===== src/rtl/axis_pkg.sv =====
// Shared types and helpers for the AXI-Stream pipeline arbiter.
// Holds the FSM state encoding and a constant log2 function.
package axis_pkg;

    typedef enum logic {
        ST_IDLE = 1'b0,
        ST_BUSY = 1'b1
    } state_t;

    // Ceiling log2 for elaboration-time widths; clog2(1) = 0.
    function automatic int clog2(input int v);
        int r;
        r = 0;
        for (int i = 0; i < 31; i++) begin
            if ((1 << i) < v) begin
                r = i + 1;
            end
        end
        return r;
    endfunction

endpackage


===== src/rtl/axis_rr_arbiter.sv =====
// Round-robin source picker: first requester after last_grant, circularly.
// Ports: req (request vector), last_grant -> next_grant index, any_req.
module axis_rr_arbiter #(
    parameter int NUM_SRC  = 2,
    parameter int ID_WIDTH = 1
) (
    input  logic [NUM_SRC-1:0]  req,
    input  logic [ID_WIDTH-1:0] last_grant,
    output logic [ID_WIDTH-1:0] next_grant,
    output logic                any_req
);

    logic found;

    // Search offsets 1..NUM_SRC so last_grant itself is tried last.
    always_comb begin
        next_grant = '0;
        found      = 1'b0;
        any_req    = |req;
        for (int k = 1; k <= NUM_SRC; k++) begin
            if (!found && req[(int'(last_grant) + k) % NUM_SRC]) begin
                found      = 1'b1;
                next_grant = ID_WIDTH'((int'(last_grant) + k) % NUM_SRC);
            end
        end
    end

endmodule


===== src/rtl/axis_pipe_arbiter.sv =====
// Packet-level round-robin arbiter feeding NUM_SRC streams into one
// fixed-latency external pipeline, with shadow valid/last/user/id pipes.
// Ports: axis_aclk/axis_aresetn; s_axis_* slaves (slotted vectors);
// m_axis_* master; pipe_cen/pipe_in_data/pipe_out_data to the pipeline.
module axis_pipe_arbiter
    import axis_pkg::*;
#(
    parameter  int NUM_SRC             = 2,
    parameter  int PIPE_DATA_IN_WIDTH  = 32,
    parameter  int PIPE_DATA_OUT_WIDTH = 32,
    parameter  int PIPE_QUAL_WIDTH     = 4,
    parameter  int PIPE_STAGES         = 8,
    localparam int ID_WIDTH = (clog2(NUM_SRC) > 1) ? clog2(NUM_SRC) : 1
) (
    input  logic                                  axis_aclk,
    input  logic                                  axis_aresetn,
    input  logic [NUM_SRC*PIPE_DATA_IN_WIDTH-1:0] s_axis_tdata,
    input  logic [NUM_SRC*PIPE_QUAL_WIDTH-1:0]    s_axis_tuser,
    input  logic [NUM_SRC-1:0]                    s_axis_tvalid,
    input  logic [NUM_SRC-1:0]                    s_axis_tlast,
    output logic [NUM_SRC-1:0]                    s_axis_tready,
    output logic [PIPE_DATA_OUT_WIDTH-1:0]        m_axis_tdata,
    output logic [PIPE_QUAL_WIDTH-1:0]            m_axis_tuser,
    output logic [ID_WIDTH-1:0]                   m_axis_tid,
    output logic                                  m_axis_tvalid,
    input  logic                                  m_axis_tready,
    output logic                                  m_axis_tlast,
    output logic                                  pipe_cen,
    output logic [PIPE_DATA_IN_WIDTH-1:0]         pipe_in_data,
    input  logic [PIPE_DATA_OUT_WIDTH-1:0]        pipe_out_data
);

    localparam int DW = PIPE_DATA_IN_WIDTH;
    localparam int QW = PIPE_QUAL_WIDTH;

    state_t                state;
    logic [ID_WIDTH-1:0]   grant;
    logic [ID_WIDTH-1:0]   last_grant;
    logic [ID_WIDTH-1:0]   next_grant;
    logic                  any_req;

    logic                  busy;
    logic                  sel_valid;
    logic                  sel_last;
    logic [DW-1:0]         sel_data;
    logic [QW-1:0]         sel_user;
    logic                  accept;

    logic [PIPE_STAGES-1:0] vld_sr;
    logic [PIPE_STAGES-1:0] lst_sr;
    logic [ID_WIDTH-1:0]    id_sr  [PIPE_STAGES];
    logic [QW-1:0]          usr_sr [PIPE_STAGES];

    axis_rr_arbiter #(
        .NUM_SRC  (NUM_SRC),
        .ID_WIDTH (ID_WIDTH)
    ) u_rr (
        .req        (s_axis_tvalid),
        .last_grant (last_grant),
        .next_grant (next_grant),
        .any_req    (any_req)
    );

    assign busy      = (state == ST_BUSY);
    assign sel_valid = s_axis_tvalid[grant];
    assign sel_last  = s_axis_tlast[grant];
    assign sel_data  = s_axis_tdata[grant*DW +: DW];
    assign sel_user  = s_axis_tuser[grant*QW +: QW];

    // Empty output slots never block; a held output beat freezes everything.
    assign pipe_cen     = ~m_axis_tvalid | m_axis_tready;
    assign accept       = busy & sel_valid & pipe_cen;
    assign pipe_in_data = busy ? sel_data : '0;

    always_comb begin
        s_axis_tready = '0;
        if (busy) begin
            s_axis_tready[grant] = pipe_cen;
        end
    end

    always_ff @(posedge axis_aclk or negedge axis_aresetn) begin
        if (!axis_aresetn) begin
            state      <= ST_IDLE;
            grant      <= '0;
            last_grant <= ID_WIDTH'(NUM_SRC - 1);
        end else begin
            unique case (state)
                ST_IDLE: begin
                    if (any_req) begin
                        grant <= next_grant;
                        state <= ST_BUSY;
                    end
                end
                ST_BUSY: begin
                    if (accept && sel_last) begin
                        last_grant <= grant;
                        state      <= ST_IDLE;
                    end
                end
                default: state <= ST_IDLE;
            endcase
        end
    end

    always_ff @(posedge axis_aclk or negedge axis_aresetn) begin
        if (!axis_aresetn) begin
            vld_sr <= '0;
            lst_sr <= '0;
            for (int i = 0; i < PIPE_STAGES; i++) begin
                id_sr[i] <= '0;
            end
        end else if (pipe_cen) begin
            vld_sr[0] <= accept;
            lst_sr[0] <= accept & sel_last;
            id_sr[0]  <= grant;
            for (int i = 1; i < PIPE_STAGES; i++) begin
                vld_sr[i] <= vld_sr[i-1];
                lst_sr[i] <= lst_sr[i-1];
                id_sr[i]  <= id_sr[i-1];
            end
        end
    end

    // Qualifiers travel with data, which is not reset either.
    always_ff @(posedge axis_aclk) begin
        if (pipe_cen) begin
            usr_sr[0] <= sel_user;
            for (int i = 1; i < PIPE_STAGES; i++) begin
                usr_sr[i] <= usr_sr[i-1];
            end
        end
    end

    assign m_axis_tvalid = vld_sr[PIPE_STAGES-1];
    assign m_axis_tlast  = lst_sr[PIPE_STAGES-1];
    assign m_axis_tid    = id_sr[PIPE_STAGES-1];
    assign m_axis_tuser  = usr_sr[PIPE_STAGES-1];
    assign m_axis_tdata  = pipe_out_data;

endmodule


===== config.mk =====
export PLATFORM = asap7
export DESIGN_NAME = axis_pipe_arbiter
export DESIGN_NICKNAME = d
export VERILOG_FILES = /design/src/rtl/axis_pkg.sv /design/src/rtl/axis_rr_arbiter.sv /design/src/rtl/axis_pipe_arbiter.sv
export SDC_FILE = /design/constraint.sdc
export NUM_CORES = 1
export LEC_CHECK = 0
export BUFFER_PORTS_ARGS = -buffer_cell BUFx4_ASAP7_75t_R
export CAP_MARGIN = 0
export CORE_ASPECT_RATIO = 0.5
export CORE_UTILIZATION = 43
export CORNER = TC
export DETAILED_ROUTE_END_ITERATION = 7
export GPL_TIMING_DRIVEN = 0
export PLACE_DENSITY_LB_ADDON = 0.15
export SYNTH_ARGS = -nofsm -noshare
export SYNTH_HDL_FRONTEND = slang
export SYNTH_SLANG_ARGS = --single-unit

===== constraint.sdc =====
# times in ps, capacitances in fF
create_clock -name axis_aclk -period 260 [get_ports axis_aclk]
set_input_delay 78 -clock axis_aclk [delete_from_list [all_inputs] [get_ports axis_aclk]]
set_output_delay 78 -clock axis_aclk [all_outputs]
set_load 2 [all_outputs]

==> flow_summary.toml, run 1 <==
[outcome]
outcome = "complete, but fails checks"
violations = "setup timing"

[critical_path]
crit_fanout = 8
worstPathArrival_ps = 263
end_kind = "output pin"
ff2ff_setup_slack_ps = 14
cp.required_ps = 182
start_kind = "register"
worstSetupPathType = "reg -> out"

[sta]
period_share_pct = 131
clock_skew_ps = 3.46
slew_headroom_pct = 77.4
setup_viol = 36
final_hold_viol_count = 0
tightest_slew_ps = 72.4
setup_slack_ps = -81.4
maxSlewViolCount = 0
fmax_mhz = 2930
rsz0062_at_grt = "true"
period_minus_slack_ps = 341

[floorplanning]
die_area_um2 = 157
ios = 185
core_um2 = 107
floorplan.rows = 27
initial_core_util_pct = 43.7
die_h_um = 9.38
die_w_um = 16.8

[synthesis]
yosysSeqAreaShare_pct = 41.8
synthFlopType = "DFFHQNx1"
syn_inst = 361
yosys.area.top_type = "DFFASRHQNx1"
synthTopCellsByCount = "AND2x2, BUFx2, AOI21x1, AO21x1, DFFHQNx1"
synth.most_common_cell = "AND2x2"
synth_cell_types = 25
ys_top_cells_by_area = "DFFASRHQNx1, AND2x2, DFFHQNx1"
yosysWarnings = 1
netlist_area_um2 = 46.8
ys_ff_latch = 59
async_flop_share_pct = 45.8
syn_area_per_cell_um2 = 0.130
post-synth-top-area-fraction_pct = 21.9

[clock_network]
clockBufferDepth = 2
cts.sink_count = 59
clkLatencyLatePin_ps = 61
root_buffer = "BUFx4"
numCtsBuffers = 9
path_clk_slew_ps = 21
htree_levels = 3
cts_tree = "done"

[job]
cap_violations = 0

[routing]
antenna_left = 0
drc = 0
wl_per_cell_um = 1.67
num_vias = 3579
wirelength_um = 1040
first_iter_violations = 61
viasPerCell = 5.74
dr.pass1.iters = 3

[pwr]
p_leak_nw = 69.3
irDropWorstVdd_v = 0.00670
powerDensity_nw_per_um2 = 26000

[layout]
postLayoutCoreUtil_pct = 67.6
antenna_cells = 0
fin_nets = 675
fin_area_um2 = 72.4
area_growth_pct = 54.6
layout-drive-gt1-share_pct = 64.3

[grt]
grt_max_degree = 28
grt_pass1_wl_um = 1720
grt_pass1_vias = 3645
grt-ovfl-total = 0
grt.total_usage_pct = 8.58

[worst_hold_path]
hold_class = "in -> async"

[place]
place_area_um2 = 65.1
hpwl_um = 860
routabilityCongestion = 0.557
dp_slack_ps = -42.9
portBuffers = 152
stage by stage:
| stage | cells | total power [mW] | TNS [ps] | hold slack (ps) |
|---|---|---|---|---|
| floorplan | 387 | 1.16 | -74.7 | 50.7 |
| detailed placement | 593 | 1.41 | -1245 | 51.6 |
| global route | 623 | 1.94 | -2927 | 22.9 |
| global placement | 593 | 1.40 | -1242 | 51.3 |
| CTS | 622 | 1.89 | -2576 | 23.6 |
| finish | 623 | 1.88 | -2602 | 23.1 |
final cells by class:
| class | count | area (µm²) |
|---|---|---|
| clock inverters | 3 | 0.219 |
| inverters | 13 | 0.714 |
| clock buffers | 13 | 2.43 |
| flip-flops and latches | 59 | 19.6 |
| tie cells | 27 | 1.18 |
| fillers | 556 | 34.7 |
| well taps | 54 | 1.57 |
| repair buffers | 168 | 19.1 |
| multi-input cells | 229 | 21.9 |
| plain buffers | 57 | 5.74 |
worst paths after layout:
kind / start / end / depth (start not counted)
setup reg to reg: vld_sr[7] / lst_sr[7] / 7
hold / removal: axis_aresetn / busy / 1
max in group asynchronous: axis_aresetn / last_grant / 1
hold reg to reg: usr_sr[1][0] / usr_sr[1][4] / 1
min in group axis_aclk: s_axis_tvalid[0] / busy / 3
setup / recovery: grant / pipe_in_data[5] / 7
layer usage:
metal  track usage, %  vias to the layer above  routed length, µm
M7                  0                        -                  0
M4               7.80                       78                192
M2               16.4                     1721                364
M6                  0                        0                  0
M3               14.7                      286                413
M1                  -                     1494                  -
M5               3.79                        0                 72
power breakdown:
part	leakage (nW)	switching, mW	internal, mW
Clock	3.76	0.104	0.197
Sequential	12.4	0.0854	0.486
Combinational	53.2	0.379	0.628
Total	69.3	0.569	1.31
critical path, cell delays in order (launching register included):
cell and delay [ps]:
DFFASRHQNx1 63, BUFx6f 29, INVx5 11, BUFx12f 21, BUFx12f 18, AO21x1 18, AND2x2 21, BUFx6f 16
what timing repair did:
| item | 4_1_cts | 5_1_grt |
|---|---|---|
| hold buffers | 0 | 0 |
| hold endpoints to repair | 0 | 0 |
| cloned | 2 | 0 |
| pin swaps | 16 | 11 |
| setup buffers | 12 | 3 |
| resized for setup | 110 | 9 |
| setup endpoints to repair | 36 | 56 |
state kept, by name, summed over array words and instances (netlist names):
register,flops
last_grant,1
grant,1
usr_sr,32
busy,1
id_sr,7
vld_sr,8
lst_sr,8
m_axis_tid,1
cells in the final DEF (no fill, tap or decap), types with 13 or more instances in the layout:
master | netlist | routed
TIEHIx1 | 1 | 27
DFFASRHQNx1 | 27 | 27
BUFx2 | 45 | 40
BUFx4 | 0 | 125
NAND2x1 | 14 | 14
BUFx3 | 6 | 13
DFFHQNx1 | 32 | 32
BUFx6f | 6 | 47
AO21x1 | 40 | 40
AND2x2 | 110 | 106
AOI21x1 | 43 | 43
logic make-up after synthesis:
group | share of synthesized area [%]
AOI/OAI and AO/OA | 21.3
buffers and inverters | 11.8
DFF | 41.8
other | 0.0934
and+or+nand+nor | 25.0
Power figures use the tool's default switching activity.
==> run 2: changes to the inputs <==
- PLACE_DENSITY_LB_ADDON: 0.15 -> 0.12
- clock period: 260 -> 280 ps (I/O delays scaled with it)
==> run 2 against run 1 <==
Effect of this change:
- the run still ends with setup timing unresolved
- sequential cell count is the same
- global-route usage grew 0.16 points
- worst hold slack gained 6.7 ps
- critical path type unchanged
- critical endpoint unchanged
- utilization grew 0.27 points
- clock skew grew 0.74 ps
==> flow_summary.toml, run 2 (synthesis gave the netlist of run 1 again) <==
[sta]
clock_skew_ps = 4.19
rsz0062_at_grt = "true"
fmax_mhz = 2880
slew_headroom_pct = 77.1
final_hold_viol_count = 0
maxSlewViolCount = 0
setup_viol = 35
period_minus_slack_ps = 348
tightest_slew_ps = 73.3
period_share_pct = 124
setup_slack_ps = -67.8

[grt]
grt-ovfl-total = 0
grt_max_degree = 28
grt_pass1_vias = 3758
grt.total_usage_pct = 8.75
grt_pass1_wl_um = 1740

[clock_network]
root_buffer = "BUFx4"
postCtsHoldBufs = 0
clockBufferDepth = 2
cts_tree = "done"
cts.sink_count = 59
clkLatencyLatePin_ps = 62
htree_levels = 3
path_clk_slew_ps = 20
numCtsBuffers = 9

[place]
dp_slack_ps = -34.8
place_area_um2 = 65.1
routabilityCongestion = 0.556
hpwl_um = 860
place_inst = 593
portBuffers = 152

[critical_path]
worstPathArrival_ps = 264
r2r_start = "vld_sr[7]"
crit_fanout = 7
reg2reg_to = "m_axis_tid"
crit_chain = "BUFx6f, INVx5, BUFx12f, BUFx12f, AO21x1, AND2x2, BUFx6f"
worstSetupPathType = "reg -> out"
ff2ff_setup_slack_ps = 9
critical_path_buf_inv_count = 5
cp_top_family = "buffers and inverters"
end_kind = "output pin"
max_stage_delay_ps = 61
cp.required_ps = 196
r2r_cells = 7
cp_slowest_cell = "DFFASRHQNx1"
start_kind = "register"

[worst_hold_path]
hold_class = "in -> async"

[routing]
drc = 0
wl_per_cell_um = 1.76
num_vias = 3664
first_iter_violations = 62
wirelength_um = 1090
viasPerCell = 5.89
antenna_left = 0
dr.pass1.iters = 4

[layout]
reg_top3 = "usr_sr (32), lst_sr (8), vld_sr (8)"
layout.cells.non_filler = 622
area_growth_pct = 55.3
postLayoutCoreUtil_pct = 67.9
layout-drive-gt1-share_pct = 64.1
regMostFlops = "usr_sr"
fin_area_um2 = 72.7
largest_reg_flops = 32
final_common_cell = "BUFx4"
fin_nets = 674
layout_common_cells = "BUFx4, AND2x2, BUFx6f"
antenna_cells = 0

[floorplanning]
die_area_um2 = 157
die_h_um = 9.38
ios = 185
initial_core_util_pct = 43.7
die_w_um = 16.8
floorplan.rows = 27
core_um2 = 107

[pwr]
total_power_mw = 1.76
p_leak_nw = 69.7
powerDensity_nw_per_um2 = 24200
irDropWorstVdd_v = 0.00679

[outcome]
violations = "setup timing"
outcome = "complete, but fails checks"

[job]
cap_violations = 0
==> run 2: cell type report <==
cell class | count | area (µm²)
buffer | 57 | 5.72
clock buffer | 13 | 2.43
clock inverter | 3 | 0.219
fill | 584 | 34.4
inverter | 13 | 0.700
multi-input combinational | 229 | 22.4
sequential | 59 | 19.6
tap | 54 | 1.57
tie | 27 | 1.18
timing repair buffer | 167 | 18.9
==> run 2: worst max path at each step <==
stage | startpoint | to | slack [ps] | depth (start not counted)
detailed placement | m_axis_tready | s_axis_tready[0] | -35 | 6
global route | grant | pipe_in_data[7] | -77 | 7
finish | grant | pipe_in_data[5] | -68 | 7
global placement | m_axis_tready | s_axis_tready[0] | -34 | 6
floorplan | grant | pipe_in_data[10] | 11 | 4
CTS | grant | pipe_in_data[8] | -65 | 7
==> run 2: where the power goes <==
group / internal, mW / leakage (nW) / switching, mW
Clock: 0.183 / 3.76 / 0.0976
Combinational: 0.588 / 53.6 / 0.360
Sequential: 0.451 / 12.4 / 0.0796
==> run 2: repair_timing <==
action	in CTS	in global routing
hold endpoints to repair	0	0
setup buffers	11	1
resized for setup	117	3
pin swaps	24	14
gates cloned	3	0
setup endpoints to repair	35	35
==> run 2: worst register-to-register path, delay by kind of cell, from the launching register on <==
family | cells | stage delay [ps]
flip-flops | 1 | 74
AO/OA/AOI/OAI | 1 | 26
AND/OR/NAND/NOR | 1 | 24
buffers and inverters | 5 | 133
==> run 2: per-layer routing <==
layer | wire (µm) | vias up | GRT usage [%]
M1 | - | 1492 | -
M3 | 438 | 285 | 14.9
M2 | 351 | 1801 | 15.7
M7 | 0 | - | 0
M6 | 0 | 0 | 0
M5 | 84 | 0 | 4.78
M4 | 218 | 86 | 8.32
==> run 2: through the flow <==
stage | hold slack [ps] | TNS [ps]
detailed placement | 51.8 | -792
floorplan | 50.7 | 0
finish | 29.7 | -2155
global placement | 51.4 | -810
CTS | 29.6 | -2112
global route | 27.8 | -2469
